The PDK used here is IHP SG13G2 with a modified .lib file: the timing, capacitance and power values were changed, while the .lef, .gds and wire RC files are unchanged. All results below are for the modified .lib, and differ from what the original PDK gives.

==> src/rtl/softmax_max_sub_if.sv <==
`default_nettype none
// ============================================================================
// Module      : softmax_max_sub_if
// Description : Stream bundle between the score source, the max-subtract
//               stage and the downstream exp lookup.
//               Input side : ivalid, iready, bin_in
//                            (signed 8-bit score)
//               Output side: ovalid, oready, bin_out
//                            (signed 8-bit score minus the row max),
//                            olast (last element of a row)
//               Modports   : slave  - the max-subtract stage
//                            master - the environment that drives it
// Revision    : 1.0 - initial release
// ============================================================================
interface softmax_max_sub_if;
    logic       ivalid;
    logic       iready;
    logic [7:0] bin_in;
    logic       ovalid;
    logic       oready;
    logic [7:0] bin_out;
    logic       olast;

    modport slave (
        input  ivalid,
        input  bin_in,
        input  oready,
        output iready,
        output ovalid,
        output bin_out,
        output olast
    );

    modport master (
        output ivalid,
        output bin_in,
        output oready,
        input  iready,
        input  ovalid,
        input  bin_out,
        input  olast
    );
endinterface
`default_nettype wire

==> src/rtl/softmax_max_sub.sv <==
`default_nettype none
// ============================================================================
// Module      : softmax_max_sub
// Description : Buffers one row of ROW_LEN signed 8-bit scores while
//               tracking the running maximum. It then streams every
//               buffered score minus the row maximum (always <= 0), with
//               saturation at -128, one element per cycle.
// Ports       : clock  - single clock, rising edge
//               resetn - asynchronous active-low reset
//               bus    - softmax_max_sub_if.slave
//                        (ivalid/iready/bin_in in,
//                         ovalid/oready/bin_out/olast out)
// Parameters  : ROW_LEN - elements per row, 2..64
// Revision    : 1.0 - initial release
// ============================================================================
module softmax_max_sub #(
    parameter int ROW_LEN = 16
) (
    input  wire logic         clock,
    input  wire logic         resetn,
    softmax_max_sub_if.slave  bus
);

    localparam int                CNT_W      = (ROW_LEN > 1) ? $clog2(ROW_LEN) : 1;
    localparam logic [CNT_W-1:0]  C_LAST_IDX = CNT_W'(ROW_LEN - 1);

    generate
        if (ROW_LEN < 2 || ROW_LEN > 64) begin : g_row_len_check
            $error("softmax_max_sub: ROW_LEN must be within 2..64");
        end
    endgenerate

    typedef enum logic [0:0] {
        S_FILL  = 1'b0,
        S_DRAIN = 1'b1
    } state_t;

    state_t             r_state;
    state_t             w_state_nxt;
    logic [CNT_W-1:0]   r_wr_cnt;
    logic [CNT_W-1:0]   r_rd_cnt;
    logic [7:0]         r_max;
    logic [7:0]         r_bin_out;
    logic               r_olast;
    logic [7:0]         r_buf [ROW_LEN];

    logic               w_iready;
    logic               w_ovalid;
    logic               w_in_xfer;
    logic               w_in_last;
    logic               w_out_xfer;
    logic               w_out_last;
    logic [7:0]         w_row_max;
    logic [CNT_W-1:0]   w_rd_nxt;

    // Difference x - m is formed in 9 bits so it cannot wrap; since m is the
    // row max the result lies in [-255, 0]. Values below -128 have bit 8 set
    // and bit 7 clear, and clamp to -128.
    function automatic logic [7:0] sat_diff(input logic [7:0] x, input logic [7:0] m);
        logic [8:0] d;
        d = {x[7], x} - {m[7], m};
        return (d[8] & ~d[7]) ? 8'h80 : d[7:0];
    endfunction

    // iready is gated by resetn so it stays low for the whole reset window
    // and rises as soon as reset is released.
    assign w_iready   = (r_state == S_FILL) & resetn;
    assign w_ovalid   = (r_state == S_DRAIN);
    assign w_in_xfer  = bus.ivalid & w_iready;
    assign w_in_last  = w_in_xfer & (r_wr_cnt == C_LAST_IDX);
    assign w_out_xfer = w_ovalid & bus.oready;
    assign w_out_last = w_out_xfer & r_olast;
    assign w_rd_nxt   = r_rd_cnt + CNT_W'(1);

    // Running max including the element being accepted this cycle; the
    // first element of a row loads it unconditionally.
    always_comb begin
        w_row_max = r_max;
        if (r_wr_cnt == '0) begin
            w_row_max = bus.bin_in;
        end else if ($signed(bus.bin_in) > $signed(r_max)) begin
            w_row_max = bus.bin_in;
        end
    end

    always_ff @(posedge clock or negedge resetn) begin
        if (!resetn) begin
            r_state <= S_FILL;
        end else begin
            r_state <= w_state_nxt;
        end
    end

    always_comb begin
        w_state_nxt = r_state;
        case (r_state)
            S_FILL:  if (w_in_last)  w_state_nxt = S_DRAIN;
            S_DRAIN: if (w_out_last) w_state_nxt = S_FILL;
            default: w_state_nxt = S_FILL;
        endcase
    end

    always_ff @(posedge clock or negedge resetn) begin
        if (!resetn) begin
            r_wr_cnt  <= '0;
            r_rd_cnt  <= '0;
            r_max     <= 8'h00;
            r_bin_out <= 8'h00;
            r_olast   <= 1'b0;
        end else begin
            if (w_in_xfer) begin
                r_max    <= w_row_max;
                r_wr_cnt <= w_in_last ? '0 : r_wr_cnt + CNT_W'(1);
            end
            if (w_in_last) begin
                // Element 0 is already in the buffer; the max must include
                // the element arriving on this same edge.
                r_rd_cnt  <= '0;
                r_bin_out <= sat_diff(r_buf[0], w_row_max);
                r_olast   <= 1'b0;
            end else if (w_out_xfer && !r_olast) begin
                r_rd_cnt  <= w_rd_nxt;
                r_bin_out <= sat_diff(r_buf[w_rd_nxt], r_max);
                r_olast   <= (w_rd_nxt == C_LAST_IDX);
            end
        end
    end

    // Row storage carries no reset; every entry is written before it is read.
    always_ff @(posedge clock) begin
        if (w_in_xfer) begin
            r_buf[r_wr_cnt] <= bus.bin_in;
        end
    end

    assign bus.iready  = w_iready;
    assign bus.ovalid  = w_ovalid;
    assign bus.bin_out = r_bin_out;
    assign bus.olast   = r_olast;

endmodule
`default_nettype wire

==> src/flat_wrapper.sv <==
// flat-port wrapper written by rule: the top's interface ports become plain ports
module softmax_max_sub_flat 
#(
    parameter int ROW_LEN = 16
)
  (clock, resetn, bus_ivalid, bus_bin_in, bus_oready, bus_iready, bus_ovalid, bus_bin_out, bus_olast);
  softmax_max_sub_if bus_i ();
  input  wire logic clock;
  input  wire logic resetn;
  input wire logic [$bits(bus_i.ivalid)-1:0] bus_ivalid;
  input wire logic [$bits(bus_i.bin_in)-1:0] bus_bin_in;
  input wire logic [$bits(bus_i.oready)-1:0] bus_oready;
  output wire logic [$bits(bus_i.iready)-1:0] bus_iready;
  output wire logic [$bits(bus_i.ovalid)-1:0] bus_ovalid;
  output wire logic [$bits(bus_i.bin_out)-1:0] bus_bin_out;
  output wire logic [$bits(bus_i.olast)-1:0] bus_olast;
  assign bus_i.ivalid = bus_ivalid;
  assign bus_i.bin_in = bus_bin_in;
  assign bus_i.oready = bus_oready;
  assign bus_iready = bus_i.iready;
  assign bus_ovalid = bus_i.ovalid;
  assign bus_bin_out = bus_i.bin_out;
  assign bus_olast = bus_i.olast;
  softmax_max_sub #(.ROW_LEN(ROW_LEN)) u_core (.clock(clock), .resetn(resetn), .bus(bus_i));
endmodule
==> config.mk <==
export PLATFORM = ihp-sg13g2
export DESIGN_NAME = softmax_max_sub_flat
export DESIGN_NICKNAME = d
export VERILOG_FILES = /design/src/rtl/softmax_max_sub_if.sv /design/src/rtl/softmax_max_sub.sv /design/src/flat_wrapper.sv
export SDC_FILE = /design/constraint.sdc
export NUM_CORES = 1
export LEC_CHECK = 0
export BUFFER_PORTS_ARGS = -buffer_cell sg13g2_buf_2
export CORE_MARGIN = 22
export CORE_UTILIZATION = 65
export CTS_BUF_LIST = sg13g2_buf_4 sg13g2_buf_8
export DETAILED_ROUTE_END_ITERATION = 8
export GPL_ROUTABILITY_DRIVEN = 0
export LIB_FILES = /design/modified/sg13g2_stdcell_typ_1p20V_25C.lib
export PLACE_DENSITY_LB_ADDON = 0.05
export SLEW_MARGIN = 10
export SYNTH_ARGS = -nofsm -noshare
export SYNTH_HDL_FRONTEND = slang
export SYNTH_SLANG_ARGS = --single-unit
==> constraint.sdc <==
create_clock -name clock -period 13 [get_ports clock]
set_clock_uncertainty 0.15 [all_clocks]
set_input_delay 0.65 -clock clock [delete_from_list [all_inputs] [get_ports clock]]
set_output_delay 0.65 -clock clock [all_outputs]
set_load 0.02 [all_outputs]
==> ihp-sg13g2_excerpts/config.mk <==
# Some lines of ihp-sg13g2/config.mk
# A value set with ?= is a default, which the design's own settings replace.
export DONT_USE_CELLS += \
sg13g2_lgcp_1 \
sg13g2_sighold \
sg13g2_slgcp_1 \
sg13g2_dfrbp_2
export MIN_ROUTING_LAYER    ?= Metal2
export MAX_ROUTING_LAYER    ?= Metal5
==> ihp-sg13g2_excerpts/tech.lef <==
# Some lines of ihp-sg13g2/lef/sg13g2_tech.lef
LAYER Metal2
  TYPE ROUTING ;
  DIRECTION VERTICAL ;
  PITCH 0.48 ;
  WIDTH 0.20 ;
END Metal2
LAYER Metal3
  TYPE ROUTING ;
  DIRECTION HORIZONTAL ;
  PITCH 0.42 ;
  WIDTH 0.20 ;
END Metal3
LAYER Metal4
  TYPE ROUTING ;
  DIRECTION VERTICAL ;
  PITCH 0.48 ;
  WIDTH 0.20 ;
END Metal4
LAYER Metal5
  TYPE ROUTING ;
  DIRECTION HORIZONTAL ;
  PITCH 0.42 ;
  WIDTH 0.20 ;
END Metal5
# Some lines of ihp-sg13g2/lef/sg13g2_stdcell.lef
SITE CoreSite
  CLASS CORE ;
  SIZE 0.48 BY 3.78 ;
END CoreSite
==> ihp-sg13g2_excerpts/setRC.tcl <==
# Some lines of ihp-sg13g2/setRC.tcl
# Resistance in kohm and capacitance in pF, per um of wire. Final timing uses extracted values instead.
set_layer_rc -layer Metal2 -resistance 2.53519E-03 -capacitance 1.69121E-04
set_layer_rc -layer Metal3 -resistance 1.54329E-03 -capacitance 1.82832E-04
set_layer_rc -layer Metal4 -resistance 6.31424E-04 -capacitance 1.66454E-04
set_layer_rc -layer Metal5 -resistance 6.84051E-04 -capacitance 8.57431E-05
set_wire_rc -signal -resistance 2.07259E-03 -capacitance 1.73072E-04
set_wire_rc -clock -resistance 2.48603E-03 -capacitance 1.44812E-04
==> ihp-sg13g2_excerpts/modified/cells.lib <==
/* modified .lib: these are not the original PDK's values */
/* Excerpt of the modified library that the flow read. It holds, for a selection of cell families,
   the type with the most instances after synthesis of run 1. Some cells of the worst setup path
   after layout of run 1 are included. Delay tables are given for some arcs of that path, cut to the
   rows and columns near its slews and loads. Where several tables fit an arc's edges, the slowest
   sets its delay; tables that set no delay on this path are left out. Further tables are examples,
   with their first few index points only. Other cells, attributes and tables are omitted. */
/* /design/modified/sg13g2_stdcell_typ_1p20V_25C.lib (modified) */
library (sg13g2_stdcell_typ_1p20V_25C) {
  delay_model : table_lookup;
  capacitive_load_unit (1,pf);
  leakage_power_unit : "1pW";
  time_unit : "1ns";
  voltage_unit : "1V";
  nom_voltage : 1.2;
  power_lut_template (POWER_7x7ds1) {
    variable_1 : input_transition_time;
    variable_2 : total_output_net_capacitance;
  }
  lu_table_template (TIMING_DELAY_7x7ds1) {
    variable_1 : input_net_transition;
    variable_2 : total_output_net_capacitance;
  }
  power_lut_template (passive_POWER_7x1ds1) {
    variable_1 : input_transition_time;
  }
  cell (sg13g2_a21oi_1) {
    area : 9.072;
    cell_leakage_power : 177.439;
    pin (Y) {
      direction : "output";
      function : "!((A1*A2)+B1)";
      timing () {
        related_pin : "A1";
        timing_sense : negative_unate;
        timing_type : combinational;
        cell_fall (TIMING_DELAY_7x7ds1) {
          index_1 ("0.174, 0.3294");
          index_2 ("0.001, 0.0234");
          values ( \
            "0.16244, 0.398751", \
            "0.209674, 0.508176" \
          );
        }
      }
    }
    pin (A1) {
      direction : "input";
      capacitance : 0.00418935;
    }
    pin (A2) {
      direction : "input";
      capacitance : 0.00423879;
    }
    pin (B1) {
      direction : "input";
      capacitance : 0.00400082;
    }
  }
  cell (sg13g2_and2_1) {
    area : 9.072;
    cell_leakage_power : 155.499;
    pin (X) {
      direction : "output";
      function : "(A*B)";
    }
    pin (A) {
      direction : "input";
      capacitance : 0.0032799;
    }
    pin (B) {
      direction : "input";
      capacitance : 0.00327159;
    }
  }
  cell (sg13g2_and4_1) {
    area : 14.5152;
    pin (X) {
      direction : "output";
      function : "(A*B*C*D)";
      timing () {
        related_pin : "B";
        timing_sense : positive_unate;
        timing_type : combinational;
        cell_fall (TIMING_DELAY_7x7ds1) {
          index_1 ("0.0966, 0.174, 0.3294");
          index_2 ("0.001, 0.0234");
          values ( \
            "0.175776, 0.272628", \
            "0.216896, 0.316559", \
            "0.276263, 0.382531" \
          );
        }
      }
    }
    pin (A) {
      direction : "input";
      capacitance : 0.003057;
    }
    pin (B) {
      direction : "input";
      capacitance : 0.00321957;
    }
    pin (C) {
      direction : "input";
      capacitance : 0.00321364;
    }
    pin (D) {
      direction : "input";
      capacitance : 0.0032239;
    }
  }
  cell (sg13g2_buf_1) {
    area : 7.2576;
    cell_leakage_power : 137.896;
    pin (X) {
      direction : "output";
      function : "A";
      timing () {
        related_pin : "A";
        timing_sense : positive_unate;
        timing_type : combinational;
        cell_rise (TIMING_DELAY_7x7ds1) {
          index_1 ("0.0966, 0.174, 0.3294, 0.6408");
          index_2 ("0.039, 0.0648, 0.108");
          values ( \
            "0.223735, 0.30704, 0.446628", \
            "0.248638, 0.332084, 0.471484", \
            "0.285576, 0.368645, 0.507882", \
            "0.338856, 0.421819, 0.560539" \
          );
        }
      }
    }
    pin (A) {
      direction : "input";
      capacitance : 0.00242183;
    }
  }
  cell (sg13g2_dfrbpq_1) {
    area : 48.9888;
    cell_leakage_power : 796.405;
    pin (Q) {
      direction : "output";
      function : "IQ";
      timing () {
        related_pin : "CLK";
        timing_sense : non_unate;
        timing_type : rising_edge;
        cell_rise (TIMING_DELAY_7x7ds1) {
          index_1 ("0.0186, 0.0966, 0.174");
          index_2 ("0.001, 0.0234, 0.039");
          values ( \
            "0.268857, 0.381076, 0.45558", \
            "0.333479, 0.446687, 0.52139", \
            "0.377629, 0.49063, 0.565314" \
          );
        }
      }
    }
    pin (CLK) {
      direction : "input";
      capacitance : 0.00340671;
      internal_power () {
        rise_power (passive_POWER_7x1ds1) {
          index_1 ("0.0186, 0.0966, 0.174");
          values ( \
            "0.00938978, 0.00906142, 0.00908386" \
          );
        }
      }
    }
    pin (D) {
      direction : "input";
      capacitance : 0.00174613;
    }
    pin (RESET_B) {
      direction : "input";
      capacitance : 0.00625659;
    }
    ff (IQ,IQN) {
      clear : "RESET_B'";
      clocked_on : "CLK";
      next_state : "D";
    }
  }
  cell (sg13g2_inv_1) {
    area : 5.4432;
    cell_leakage_power : 93.8748;
    pin (Y) {
      direction : "output";
      function : "!(A)";
      timing () {
        related_pin : "A";
        timing_sense : negative_unate;
        timing_type : combinational;
        cell_fall (TIMING_DELAY_7x7ds1) {
          index_1 ("0.0966, 0.174, 0.3294");
          index_2 ("0.001, 0.0234, 0.039");
          values ( \
            "0.0492084, 0.146134, 0.192798", \
            "0.0625044, 0.18835, 0.243253", \
            "0.0793204, 0.251522, 0.322348" \
          );
        }
      }
    }
    pin (A) {
      direction : "input";
      capacitance : 0.00335492;
    }
  }
  cell (sg13g2_mux2_1) {
    area : 18.144;
    cell_leakage_power : 347.338;
    pin (X) {
      direction : "output";
      function : "(!S*A0)+(S*A1)";
      internal_power () {
        related_pin : "S";
        rise_power (POWER_7x7ds1) {
          index_1 ("0.0186, 0.0966, 0.174");
          index_2 ("0.001, 0.0234, 0.039");
          values ( \
            "0.00490146, 0.00510698, 0.00512183", \
            "0.00485213, 0.00504723, 0.00507877", \
            "0.00483528, 0.00499215, 0.00502542" \
          );
        }
      }
    }
    pin (A0) {
      direction : "input";
      capacitance : 0.00367033;
    }
    pin (A1) {
      direction : "input";
      capacitance : 0.00380769;
    }
    pin (S) {
      direction : "input";
      capacitance : 0.00666641;
    }
  }
  cell (sg13g2_mux4_1) {
    area : 38.1024;
    pin (X) {
      direction : "output";
      function : "(A0*(!S0*!S1))+(A1*(S0*!S1))+(A2*(!S0*S1))+(A3*(S0*S1))";
      timing () {
        related_pin : "S1";
        timing_sense : positive_unate;
        timing_type : combinational;
        when : "(!A1 * A3 * S0)";
        cell_rise (TIMING_DELAY_7x7ds1) {
          index_1 ("0.3294, 0.6408, 1.263");
          index_2 ("0.001, 0.0234");
          values ( \
            "0.293219, 0.456348", \
            "0.368393, 0.546974", \
            "0.467911, 0.675432" \
          );
        }
      }
    }
    pin (A0) {
      direction : "input";
      capacitance : 0.00367277;
    }
    pin (A1) {
      direction : "input";
      capacitance : 0.00364286;
    }
    pin (A2) {
      direction : "input";
      capacitance : 0.00367099;
    }
    pin (A3) {
      direction : "input";
      capacitance : 0.00375251;
    }
    pin (S0) {
      direction : "input";
      capacitance : 0.0108884;
    }
    pin (S1) {
      direction : "input";
      capacitance : 0.00662383;
    }
  }
  cell (sg13g2_nand2_1) {
    area : 7.2576;
    cell_leakage_power : 103.182;
    pin (Y) {
      direction : "output";
      function : "!(A*B)";
    }
    pin (A) {
      direction : "input";
      capacitance : 0.00406916;
    }
    pin (B) {
      direction : "input";
      capacitance : 0.00419915;
    }
  }
  cell (sg13g2_nand3b_1) {
    area : 12.7008;
    pin (Y) {
      direction : "output";
      function : "!(!A_N*B*C)";
      timing () {
        related_pin : "A_N";
        timing_sense : positive_unate;
        timing_type : combinational;
        cell_rise (TIMING_DELAY_7x7ds1) {
          index_1 ("0.3294, 0.6408, 1.263");
          index_2 ("0.001, 0.0234");
          values ( \
            "0.146796, 0.217395", \
            "0.189773, 0.265589", \
            "0.248501, 0.336908" \
          );
        }
      }
    }
    pin (A_N) {
      direction : "input";
      capacitance : 0.00313381;
    }
    pin (B) {
      direction : "input";
      capacitance : 0.00419206;
    }
    pin (C) {
      direction : "input";
      capacitance : 0.00421567;
    }
  }
  cell (sg13g2_nor2_1) {
    area : 7.2576;
    cell_leakage_power : 103.654;
    pin (Y) {
      direction : "output";
      function : "!(A+B)";
      timing () {
        related_pin : "B";
        timing_sense : negative_unate;
        timing_type : combinational;
        cell_rise (TIMING_DELAY_7x7ds1) {
          index_1 ("0.0186, 0.0966");
          index_2 ("0.001, 0.0234, 0.039");
          values ( \
            "0.0368614, 0.174599, 0.268296", \
            "0.060651, 0.211316, 0.305116" \
          );
        }
      }
    }
    pin (A) {
      direction : "input";
      capacitance : 0.0035576;
    }
    pin (B) {
      direction : "input";
      capacitance : 0.0034153;
    }
  }
  cell (sg13g2_o21ai_1) {
    area : 9.072;
    cell_leakage_power : 173.497;
    pin (Y) {
      direction : "output";
      function : "!((A1+A2)*B1)";
      timing () {
        related_pin : "A1";
        timing_sense : negative_unate;
        timing_type : combinational;
        cell_rise (TIMING_DELAY_7x7ds1) {
          index_1 ("0.0186, 0.0966");
          index_2 ("0.001, 0.0234, 0.039");
          values ( \
            "0.0888992, 0.297424, 0.440209", \
            "0.126813, 0.340523, 0.483684" \
          );
        }
      }
      internal_power () {
        related_pin : "B1";
        rise_power (POWER_7x7ds1) {
          index_1 ("0.0186, 0.0966, 0.174");
          index_2 ("0.001, 0.0234, 0.039");
          values ( \
            "0.000949377, 0.00123727, 0.001233", \
            "0.000863401, 0.00110496, 0.00112681", \
            "0.000946523, 0.00102387, 0.00110031" \
          );
        }
      }
    }
    pin (A1) {
      direction : "input";
      capacitance : 0.0034727;
    }
    pin (A2) {
      direction : "input";
      capacitance : 0.00344082;
    }
    pin (B1) {
      direction : "input";
      capacitance : 0.00330592;
    }
  }
  cell (sg13g2_or3_1) {
    area : 12.7008;
    cell_leakage_power : 260.915;
    pin (X) {
      direction : "output";
      function : "(A+B+C)";
      timing () {
        related_pin : "A";
        timing_sense : positive_unate;
        timing_type : combinational;
        cell_rise (TIMING_DELAY_7x7ds1) {
          index_1 ("0.0186, 0.0966, 0.174");
          index_2 ("0.001, 0.0234, 0.039");
          values ( \
            "0.119429, 0.244564, 0.325428", \
            "0.195068, 0.320932, 0.401722", \
            "0.246492, 0.374377, 0.455096" \
          );
        }
      }
    }
    pin (A) {
      direction : "input";
      capacitance : 0.00358004;
    }
    pin (B) {
      direction : "input";
      capacitance : 0.00348813;
    }
    pin (C) {
      direction : "input";
      capacitance : 0.00331625;
    }
  }
  cell (sg13g2_tiehi) {
    area : 7.2576;
    cell_leakage_power : 63.292;
    pin (L_HI) {
      direction : "output";
      function : "1";
    }
  }
  cell (sg13g2_xnor2_1) {
    area : 14.5152;
    cell_leakage_power : 237.616;
    pin (Y) {
      direction : "output";
      function : "!(A^B)";
      timing () {
        related_pin : "A";
        timing_sense : non_unate;
        timing_type : combinational;
        cell_rise (TIMING_DELAY_7x7ds1) {
          index_1 ("0.0186, 0.0966, 0.174");
          index_2 ("0.001, 0.0234");
          values ( \
            "0.0870338, 0.298264", \
            "0.1311, 0.349733", \
            "0.158476, 0.394187" \
          );
        }
      }
    }
    pin (A) {
      direction : "input";
      capacitance : 0.00657749;
    }
    pin (B) {
      direction : "input";
      capacitance : 0.00595332;
    }
  }
}
Results with the modified .lib:
Cells and area after synthesis of run 1, for the excerpt's cell types

Cells by type:

| library cell     | number | area of all instances (µm²) |
|---|---|---|
| dfrbpq_1         | 154    | 7544.3 |
| mux2_1           | 133    | 2413.2 |
| buf_1            | 48     | 348.4 |
| nand2_1          | 47     | 341.1 |
| o21ai_1          | 45     | 408.2 |
| nor2_1           | 37     | 268.5 |
| inv_1            | 36     | 196.0 |
| mux4_1           | 32     | 1219.3 |
| xnor2_1          | 26     | 377.4 |
| a21oi_1          | 17     | 154.2 |
| and2_1           | 10     | 90.7 |
| nand3b_1         | 8      | 101.6 |
| or3_1            | 5      | 63.5 |
| and4_1           | 2      | 29.0 |
| tiehi            | 1      | 7.3 |
| other types (19) | 151    | 1667.1 |
| total            | 752    | 15229.7 |

Slew, load and delay along the final worst setup path of run 1

With extracted wires. A load is pins plus wire; the timer also models wire resistance, so a delay can differ from the table's value at that load.

Path type: register to register
Launch clock arrival: 0.3702 ns

Arcs:

| library cell | timing arc | edge in and out | input wire delay (ns) | input slew (ns) | fanout | load capacitance (pF) | cell delay (ns) |
|---|---|---|---|---|---|---|---|
| dfrbpq_1     | CLK to Q   | rise to rise    | 0.0000                | 0.0321          | 6      | 0.0310                | 0.4286 |
| buf_1        | A to X     | rise to rise    | 0.0002                | 0.2257          | 8      | 0.0723                | 0.3671 |
| buf_1        | A to X     | rise to rise    | 0.0025                | 0.3458          | 8      | 0.1021                | 0.4900 |
| buf_1        | A to X     | rise to rise    | 0.0025                | 0.4846          | 6      | 0.0782                | 0.4373 |
| mux4_1       | S1 to X    | rise to rise    | 0.0015                | 0.3735          | 1      | 0.0082                | 0.3572 |
| inv_1        | A to Y     | rise to fall    | 0.0001                | 0.1182          | 1      | 0.0083                | 0.0870 |
| mux2_1       | A1 to X    | fall to fall    | 0.0001                | 0.0604          | 1      | 0.0094                | 0.2744 |
| a221oi_1     | B1 to Y    | fall to rise    | 0.0001                | 0.1011          | 5      | 0.0285                | 0.6967 |
| nand3b_1     | A_N to Y   | rise to rise    | 0.0004                | 0.7826          | 1      | 0.0054                | 0.2185 |
| a21o_1       | A1 to X    | rise to rise    | 0.0000                | 0.0756          | 5      | 0.0293                | 0.3631 |
| nand3_1      | A to Y     | rise to fall    | 0.0005                | 0.2381          | 2      | 0.0101                | 0.1772 |
| and4_1       | B to X     | fall to fall    | 0.0001                | 0.1420          | 1      | 0.0040                | 0.2133 |
| nor2_1       | B to Y     | fall to rise    | 0.0000                | 0.0534          | 7      | 0.0352                | 0.2616 |
| a21oi_1      | A1 to Y    | rise to fall    | 0.0003                | 0.3180          | 1      | 0.0082                | 0.3000 |
| a22oi_1      | B2 to Y    | fall to rise    | 0.0001                | 0.2104          | 1      | 0.0073                | 0.2733 |

Arrival time: 5.3241 ns
Data required time: 12.9106 ns
Slack: 7.5864 ns

Results with the modified .lib:
==> summary.md, run 1 <==
| Metric | Value |
|---|---|
| Outcome | finished, violations left |
| Failing checks | max-fanout violations |
| Worst setup margin | 7.59 ns |
| DRT iter0 DRCs | 354 |
| Layout Nets | 944 |
| Clock slew at reported path FFs | 0.03 ns |
| Worst Hold Depth | 2 |
| Core ar. | 23,100 um2 |
| Synth warn | 1 |
| Critical path buffers and inverters | 4 |
| Largest family of logic cells by synthesized area | multiplexers |
| Sequential area share after synthesis | 49.5% |
| Post-route insts no fill | 936 |
| Skew-Pair Late Insertion Delay | 0.37 ns |
| Post-synth top cells | dfrbpq_1, mux2_1, buf_1 |
| Critical path fanouts, max | 8 |
| DRT Pass-1 Iters | 4 |
| CP Depth | 14 |
| Max capacitance violation total | 0 |
| Vias/cell | 6.62 |
| DP Worst Slack | ~7.5 ns |
| Crit-path slowest cell | a221oi_1 |
| CP required | 12.91 ns |
| Max-fanout violation count | 1 |
| Cell area after synthesis | 15,200 um2 |
| Drt drc | 0 |
| Slowest stage delay, CP | 0.70 ns |
| Overall power | 2.01 mW |
| Final WL | about 30,000 um |
| P_leak | 587 nW |
| Crit start category | flop |
| Minimum clock period after layout | 5.41 ns |
| Finished Cell Area | 17,300 um2 |
| Final-report setup violation count | 0 |
| Tap Count | 0 |
| Std cell rows | 40 |
| Initial Util | 66.0% |
| Mux share of post-synthesis cell area | 23.9% |
| Fmax | ~0.18 GHz |
| Tot GR Track Use | 10.6% |
| Hold Vio Cnt, Final | 0 |
| Share of the synthesized area in the top cell type | about half |
| Placed cell areas | 16,100 um2 |
| Critical path, cell by cell | buf_1, buf_1, buf_1, mux4_1, inv_1, mux2_1, a221oi_1, nand3b_1, a21o_1, nand3_1, and4_1, nor2_1, a21oi_1, a22oi_1 |
| Crit share post-route | 41.6% |
| Grt ovf | 0 |
| Hold WC Path Type | flop to flop |
| Sum Neg Setup Slack | 0 ns |
| CTS tree | done |
| Flops & latches, synth | 154 |
| Hold slack final | about 0.35 ns |
| Total clock sinks | approximately 150 |
| # placed instances | about 900 |
| Slew Viols, Final | 0 |
| Most common cell in the netlist | dfrbpq_1 |
| # IOs | 23 |
| Drt wl/cell | 32.0 um |
| Critical Path Sink Type | flop |
| Pin count of the biggest net entering global routing | 17 |
| Clock Tree Buf Depth | 3 |
| FF-to-FF setup slack | 7.59 ns |
| Dominant cells by area after synthesis | dfrbpq_1, mux2_1, mux4_1, o21ai_1, xnor2_1 |
| IO buf count | 22 |
| DIE HEIGHT | 197 um |
| Antenna Cells | 0 |
| Post-synth top area cell | dfrbpq_1 |
| Worst EP arrival | 5.32 ns |
| Number of global-route vias before repair | between 6,000 and 7,000 |
| Crit path max-delay family | compound AO/OA/AOI/OAI gates |
| Synthesized-area fraction occupied by xor and xnor cells | 2.95% |
| P per Cell Area | 116 nW/um2 |
| Setup CP Type | flop to flop |
| Routed vias | 6,192 |
| Share of post-route cells with drive strength above 1 | 7.91% |
| Layout area overhead | 13.4% |
| Unique masters post-synth | 34 |
| Slew @ Worst Pin | 1.33 ns |
| Compound-gate portion of the synthesized area | 5.95% |
| TritonCTS buffer count | 49 |
| Die X | 197 um |
| CTS root buf | buf_8 |
| Avg Inst Size Synth | around 20 um2 |
| DRT antenna net count | 0 |
| Cells after Synth | between 700 and 800 |
| Global-route wire length before repair | approximately 46,000 um |
| Post-cts resize count | 0 |
| Worst slew margin | a little under half |
| Most frequent CP cell | buf_1 |
| Post-cts hold buffer count | 0 |
| Worst IR Drop VDD | roughly 2.1 mV |
| RSZ-0062 raised after global routing | false |
| Die ar. | 38,800 um2 |
| Hpwl dp | between 20,000 and 25,000 um |
| R2R cell count | 14 |
| Final Util | 74.8% |
| Initial antenna violation count | 0 |
| Clock H-tree levels | 5 |
| Setup bufs post-CTS | 0 |
| Simple-Gate Fraction of Synth Area | ~12% |
| Primary FF master, synth | dfrbpq_1 |
## path summary, 6_finish.rpt
check,startpoint,end
worst min register to register,u_core.r_buf[15][2],u_core.r_buf[15][2]
worst min-delay path,u_core.r_buf[15][2],u_core.r_buf[15][2]
worst max register to register,u_core.r_rd_cnt[1],u_core.bus.bin_out[1]
max in group asynchronous,resetn,u_core.r_wr_cnt[1]
worst max-delay path,u_core.r_rd_cnt[1],u_core.bus.bin_out[1]
min in group asynchronous,resetn,u_core.bus.olast
## registers in the layout, indices dropped and copies added, names as in the netlist
signal and cells:
u_core.r_wr_cnt 4, u_core.r_rd_cnt 4, u_core.bus.olast 1, u_core.bus.ovalid 1, u_core.bus.bin_out 8, u_core.r_max 8
u_core.r_buf 128
## report_power, final
| group | internal, mW | switching [mW] | total, mW |
|---|---|---|---|
| logic | 0.254 | 0.472 | 0.726 |
| registers | 0.789 | 0.109 | 0.899 |
| clock network | 0.221 | 0.165 | 0.387 |
## cell usage in the layout (no fill, tap or decap), types with 26 or more instances in the layout
cell type / Yosys / routed
dfrbpq_1: 154 / 154
mux2_1: 133 / 133
tiehi: 1 / 128
buf_1: 48 / 51
buf_8: 3 / 49
nand2_1: 47 / 47
o21ai_1: 45 / 45
inv_1: 36 / 42
nor2_1: 37 / 37
mux4_1: 32 / 32
xnor2_1: 26 / 26
## cell type report
class | instances | area [um2]
timing repair buffer | 73 | 570
fill | 954 | 5810
clock inverter | 6 | 32.7
sequential | 154 | 7540
tie | 128 | 929
inverter | 36 | 196
multi-input combinational | 490 | 6840
clock buffer | 49 | 1160
## metal layers
layer   wire, um  GRT usage [%]
Metal2     15500           26.8
Metal3     13200           16.6
Metal4      1310          0.207
Metal5         3              0
## logic make-up after synthesis
logic type / after synthesis
buffers and inverters: 107
xor gates and xnor gates: 31
muxes: 165
AOI/OAI and AO/OA: 89
other: 1
and+or+nand+nor: 205
DFF: 154
## worst min-delay path, delay by kind of cell, from the launching register on
family / cells / cell delay, ns
DFF: 1 / 0.31
and+or+nand+nor: 1 / 0.05
AOI/OAI and AO/OA: 1 / 0.06
No activity file was read; power rests on OpenSTA's default activity.
==> inputs of run 2 (changes only) <==
--- a/config.mk
+++ b/config.mk
@@ -7,7 +7,7 @@
 export LEC_CHECK = 0
 export BUFFER_PORTS_ARGS = -buffer_cell sg13g2_buf_2
 export CORE_MARGIN = 22
-export CORE_UTILIZATION = 65
+export CORE_UTILIZATION = 63
 export CTS_BUF_LIST = sg13g2_buf_4 sg13g2_buf_8
 export DETAILED_ROUTE_END_ITERATION = 8
 export GPL_ROUTABILITY_DRIVEN = 0
==> constraint.sdc (replaced) <==
create_clock -name clock -period 5.3 [get_ports clock]
set_clock_uncertainty 0.15 [all_clocks]
set_input_delay 0.265 -clock clock [delete_from_list [all_inputs] [get_ports clock]]
set_output_delay 0.265 -clock clock [all_outputs]
set_load 0.02 [all_outputs]
Results with the modified .lib:
==> run 2 against run 1 <==
The run still ends with max-fanout violations unresolved. Non-clock buffer count is 6 higher. Clock power is 140% higher. Register-to-register slack worse by 7.2 ns. Fmax is 10% higher. Setup slack worse by 7.2 ns. Wire length is 5.1% lower. First-iteration DRC count is 2.8% lower. Sequential power is 140% higher. Critical endpoint unchanged. Largest cell class unchanged. Largest power group unchanged.
==> summary.md, run 2 (synthesis gave the netlist of run 1 again) <==
| Metric | Value |
|---|---|
| Outcome | finished, violations left |
| Failing checks | max-fanout violations |
| Clock H-tree levels | 5 |
| Pin count of the biggest net entering global routing | 17 |
| Post-cts resize count | 0 |
| Die X | 199 um |
| Skew-Pair Late Insertion Delay | 0.37 ns |
| Tap Count | 0 |
| Max capacitance violation total | 0 |
| Layout Nets | 950 |
| DRT antenna net count | 0 |
| Global-route wire length before repair | around 44,000 um |
| Largest register FFs | 128 |
| DRT Pass-1 Iters | 4 |
| Crit share post-route | 92.5% |
| Hpwl dp | roughly 22,000 um |
| Layout area overhead | 13.7% |
| Setup crit end | u_core.bus.bin_out[1] |
| Drt wl/cell | 30.2 um |
| Slew @ Worst Pin | 1.24 ns |
| Final WL | 28,500 um |
| Std cell rows | 40 |
| Slowest stage delay, CP | 0.61 ns |
| Worst IR Drop VDD | ~4.2 mV |
| Crit start category | flop |
| Vias/cell | around 6.5 |
| Largest register by flop count | u_core.r_buf |
| Fmax | 0.204 GHz |
| Core ar. | 23,400 um2 |
| Setup CP Type | flop to flop |
| Tot GR Track Use | approximately a tenth |
| TritonCTS buffer count | 49 |
| R2R cell count | 14 |
| CP required | 5.23 ns |
| Commonest cells after routing, fill and taps aside | dfrbpq_1, mux2_1, tiehi, buf_1, buf_8 |
| Clock slew at reported path FFs | around 0.030 ns |
| Most frequent CP cell | buf_1 |
| CTS tree | done |
| # IOs | 23 |
| Critical path fanouts, max | 8 |
| Total clock sinks | 154 |
| Sum Neg Setup Slack | 0 ns |
| Grt ovf | 0 |
| Most common cell after layout, fill and taps aside | dfrbpq_1 |
| Critical Path Source | u_core.r_rd_cnt[0] |
| Crit-path slowest cell | dfrbpq_1 |
| Number of global-route vias before repair | roughly 6,300 |
| DRT iter0 DRCs | roughly 340 |
| # placed instances | about 890 |
| FF-to-FF setup slack | 0.40 ns |
| DIE HEIGHT | about 200 um |
| CTS root buf | buf_8 |
| Drt drc | 0 |
| Share of post-route cells with drive strength above 1 | roughly 8.3% |
| Crit Reg-Reg Startpoint | u_core.r_rd_cnt[0] |
| Initial Util | approximately 65% |
| P per Cell Area | 282 nW/um2 |
| Routed vias | 6,123 |
| Post-route insts no fill | 942 |
| RSZ-0062 raised after global routing | false |
| R2r endpoint | u_core.bus.bin_out[1] |
| Worst EP arrival | just under 5 ns |
| Worst slew margin | 50.5% |
| Critical path, cell by cell | buf_2, buf_1, mux4_1, inv_1, mux2_1, a221oi_1, buf_1, nand3b_1, a21o_1, nand3_1, and4_1, nor2_1, a21oi_1, a22oi_1 |
| P_leak | ~600 nW |
| Max-fanout violation count | 1 |
| Slew Viols, Final | 0 |
| Die ar. | 39,800 um2 |
| Worst setup margin | 0.399 ns |
| Minimum clock period after layout | 4.90 ns |
| Clock Tree Buf Depth | 3 |
| Antenna Cells | 0 |
| Final-report setup violation count | 0 |
| IO buf count | 22 |
| Hold WC Path Type | input pin to asynchronous set/reset pin |
| Hold Vio Cnt, Final | 0 |
| Initial antenna violation count | 0 |
| DP Worst Slack | 0.162 ns |
| Critical Path Sink Type | flop |
[run 2: through the flow]
step / hold WS [ns] / cell area [um2] / power (mW) / utilization, %
after global routing: 0.0140 / 17300 / 5.15 / 73.9
after global placement: 0.332 / 16100 / 3.87 / 68.8
after CTS: 0.0167 / 17300 / 4.87 / 73.9
after floorplan: 0.282 / 16200 / 3.48 / -
final: 0.0313 / 17300 / 4.88 / 73.9
after detailed placement: 0.338 / 16100 / 3.93 / 68.8
[run 2: critical path, delay by kind of cell, from the launching register on]
| kind | cells | cell delay, ns |
|---|---|---|
| buf+inv | 4 | 1.04 |
| flops | 1 | 0.61 |
| simple gates | 4 | 0.78 |
| compound gates | 4 | 1.18 |
| mux | 2 | 0.82 |
[run 2: cell type report]
type	count	area [um2]
tie	128	929
multi-input combinational	490	6840
timing repair buffer	79	621
inverter	36	196
fill	1011	6120
clock buffer	49	1160
sequential	154	7540
clock inverter	6	32.7
[run 2: how the worst min path moves through the flow]
stage                                  to  cells past startpoint                  start
floorplan           u_core.bus.bin_out[0]                      0                 resetn
global placement    u_core.bus.bin_out[4]                      2  u_core.bus.bin_out[4]
detailed placement  u_core.bus.bin_out[4]                      2  u_core.bus.bin_out[4]
CTS                     u_core.bus.ovalid                      1                 resetn
global route            u_core.bus.ovalid                      1                 resetn
finish                  u_core.bus.ovalid                      1                 resetn
[run 2: report_power, final]
group / switching [mW] / internal, mW
clock: 0.395 / 0.543
sequential: 0.267 / 1.94
combinational: 1.12 / 0.625
total: 1.78 / 3.10
[run 2: metal layers]
metal	wire length [um]	up-vias	global-route usage, %
Metal5	39	-	0
Metal4	1050	3	0.192
Metal3	12800	190	16.0
Metal2	14600	2866	24.0
Metal1	-	3064	-
[run 2: what timing repair did]
| item | in CTS | in global routing |
|---|---|---|
| endpoints found under the setup margin | 0 | 4 |
| hold buffers | 0 | 0 |
| setup buffers | 0 | 1 |
==> inputs of run 3 (changes only) <==
--- a/config.mk
+++ b/config.mk
@@ -6,6 +6,7 @@
 export NUM_CORES = 1
 export LEC_CHECK = 0
 export BUFFER_PORTS_ARGS = -buffer_cell sg13g2_buf_2
+export CORE_ASPECT_RATIO = 1.75
 export CORE_MARGIN = 22
 export CORE_UTILIZATION = 63
 export CTS_BUF_LIST = sg13g2_buf_4 sg13g2_buf_8
Results with the modified .lib:
==> run 3 against run 2 <==
The flow still finishes with violations (max-fanout violations). Sequential power about the same. Wire length is 4.5% higher. Clock power is 1% higher. Largest power group unchanged. Final cell count increased by 0.21%. Register-to-register slack improved by 0.04 ns.
==> summary.md, run 3 (synthesis gave the netlist of run 1 again) <==
| Metric | Value |
|---|---|
| Setup CP Type | flop to flop |
| # placed instances | 889 |
| Worst Hold Depth | 3 |
| Layout Nets | between 900 and 1,000 |
| Crit share post-route | slightly above 90% |
| Crit start category | flop |
| Post-route insts no fill | 944 |
| R2R cell count | 12 |
| Failing checks | max-fanout violations |
| DRT iter0 DRCs | 495 |
| Tap Count | 0 |
| Slew Viols, Final | 0 |
| Post-cts hold buffer count | 0 |
| Drt wl/cell | between 30 and 40 um |
| Drt drc | 0 |
| Outcome | finished, violations left |
| DRT Pass-1 Iters | 5 |
| Hpwl dp | between 20,000 and 25,000 um |
| Minimum clock period after layout | approximately 4.9 ns |
| CTS root buf | buf_8 |
| DIE HEIGHT | 250 um |
| Largest register FFs | between 100 and 150 |
| Total clock sinks | 154 |
| Most common cell after layout, fill and taps aside | dfrbpq_1 |
| Hold WC Path Type | input pin to flop |
| Layout area overhead | 13.8% |
| Hold Vio Cnt, Final | 0 |
| Initial Util | 63.7% |
| Worst EP arrival | 4.86 ns |
| Critical Path Sink Type | flop |
| FF-to-FF setup slack | 0.44 ns |
| Initial antenna violation count | 0 |
| Core ar. | ~24,000 um2 |
| TritonCTS buffer count | slightly below 50 |
| Grt ovf | 0 |
| Tot GR Track Use | 10.1% |
| Setup bufs post-CTS | 0 |
| Final-report setup violation count | 0 |
| Slew @ Worst Pin | approximately 1.2 ns |
| Pin count of the biggest net entering global routing | 17 |
| CP required | 5.29 ns |
| Critical path fanouts, max | 7 |
| P_leak | 634 nW |
| Global-route wire length before repair | 45,000 um |
| FILL cells | 1,035 |
| Routed vias | 6,350 |
| RSZ-0062 raised after global routing | false |
| Die X | 162 um |
| Number of global-route vias before repair | between 6,000 and 7,000 |
| Register area | between 7000 and 8000 um2 |
| # IOs | 23 |
| Die ar. | 40,300 um2 |
| Largest register by flop count | u_core.r_buf |
| Antenna Cells | 0 |
| Clock Tree Buf Depth | 3 |
| Share of post-route cells with drive strength above 1 | 8.05% |
| Multi-input gate area | 6840 um2 |
| Clock slew at reported path FFs | 0.04 ns |
| DRT antenna net count | 0 |
| Sum Neg Setup Slack | 0 ns |
| Std cell rows | 54 |
| Final WL | between 20,000 and 30,000 um |
| Vias/cell | just under 7 |
| Fmax | a little over 0.2 GHz |
| CTS tree | done |
| Clock H-tree levels | 5 |
| Worst slew margin | 53.1% |
| Max capacitance violation total | 0 |
| Skew-Pair Late Insertion Delay | about 0.36 ns |
| Commonest cells after routing, fill and taps aside | dfrbpq_1, mux2_1, tiehi, buf_1, buf_8 |
| P per Cell Area | ~280 nW/um2 |
| Max-fanout violation count | 1 |
| IO buf count | 22 |
| Worst IR Drop VDD | 4.04 mV |
| Post-cts resize count | 0 |
[run 3: cell count changes in the layout (fill, tap and decap cells not counted), sizes merged]
cell	previous run	this run
buf	128	130
[run 3: metal layers]
metal | track usage [%] | wire [um] | vias up
Metal1 | - | - | 3074
Metal5 | 0 | 13 | -
Metal4 | 1.08 | 2410 | 2
Metal3 | 12.9 | 11000 | 274
Metal2 | 28.4 | 16300 | 3000
[run 3: worst paths after layout]
check                                       from                    end
setup / recovery                 u_core.r_max[4]  u_core.bus.bin_out[7]
setup reg to reg                 u_core.r_max[4]  u_core.bus.bin_out[7]
hold / removal                     bus_bin_in[2]        u_core.r_max[2]
min in group asynchronous                 resetn      u_core.bus.ovalid
hold reg to reg            u_core.bus.bin_out[4]  u_core.bus.bin_out[4]
max in group asynchronous                 resetn        u_core.r_max[0]
[run 3: area by class of cell]
type	count	area share (%)
clock buffer	49	6.67
clock inverter	6	0.188
inverter	36	1.13
multi-input combinational	490	39.5
sequential	154	43.5
tie	128	5.36
timing repair buffer	81	3.64
[run 3: power by group]
part / internal (mW) / switching (mW)
Combinational: 0.628 / 1.12
Clock: 0.543 / 0.405
Sequential: 1.94 / 0.262
Total: 3.11 / 1.79
[run 3: critical path, stage by stage (launching register included)]
cell and delay (ns):
dfrbpq_1 0.47, xor2_1 0.20, or4_1 0.38, or4_1 0.43, a221oi_1 0.34, buf_1 0.21
or2_1 0.22, mux2_1 0.46, a221oi_1 0.86, nor4_1 0.23, nor4_1 0.28, a21o_1 0.33
o21ai_1 0.09
[run 3: through the flow]
| step | power (mW) | util (%) | worst slack, ns | cell area, um2 | hold slack, ns |
|---|---|---|---|---|---|
| detailed placement | 3.92 | 67.5 | 0.562 | 16100 | 0.330 |
| global placement | 3.86 | 67.5 | 0.791 | 16100 | 0.327 |
| CTS | 4.88 | 72.5 | 0.549 | 17300 | 0.0377 |
| finish | 4.90 | 72.5 | 0.439 | 17300 | 0.0612 |
| floorplan | 3.48 | - | 1.17 | 16200 | 0.282 |
| global route | 5.14 | 72.5 | 0.161 | 17300 | 0.0406 |
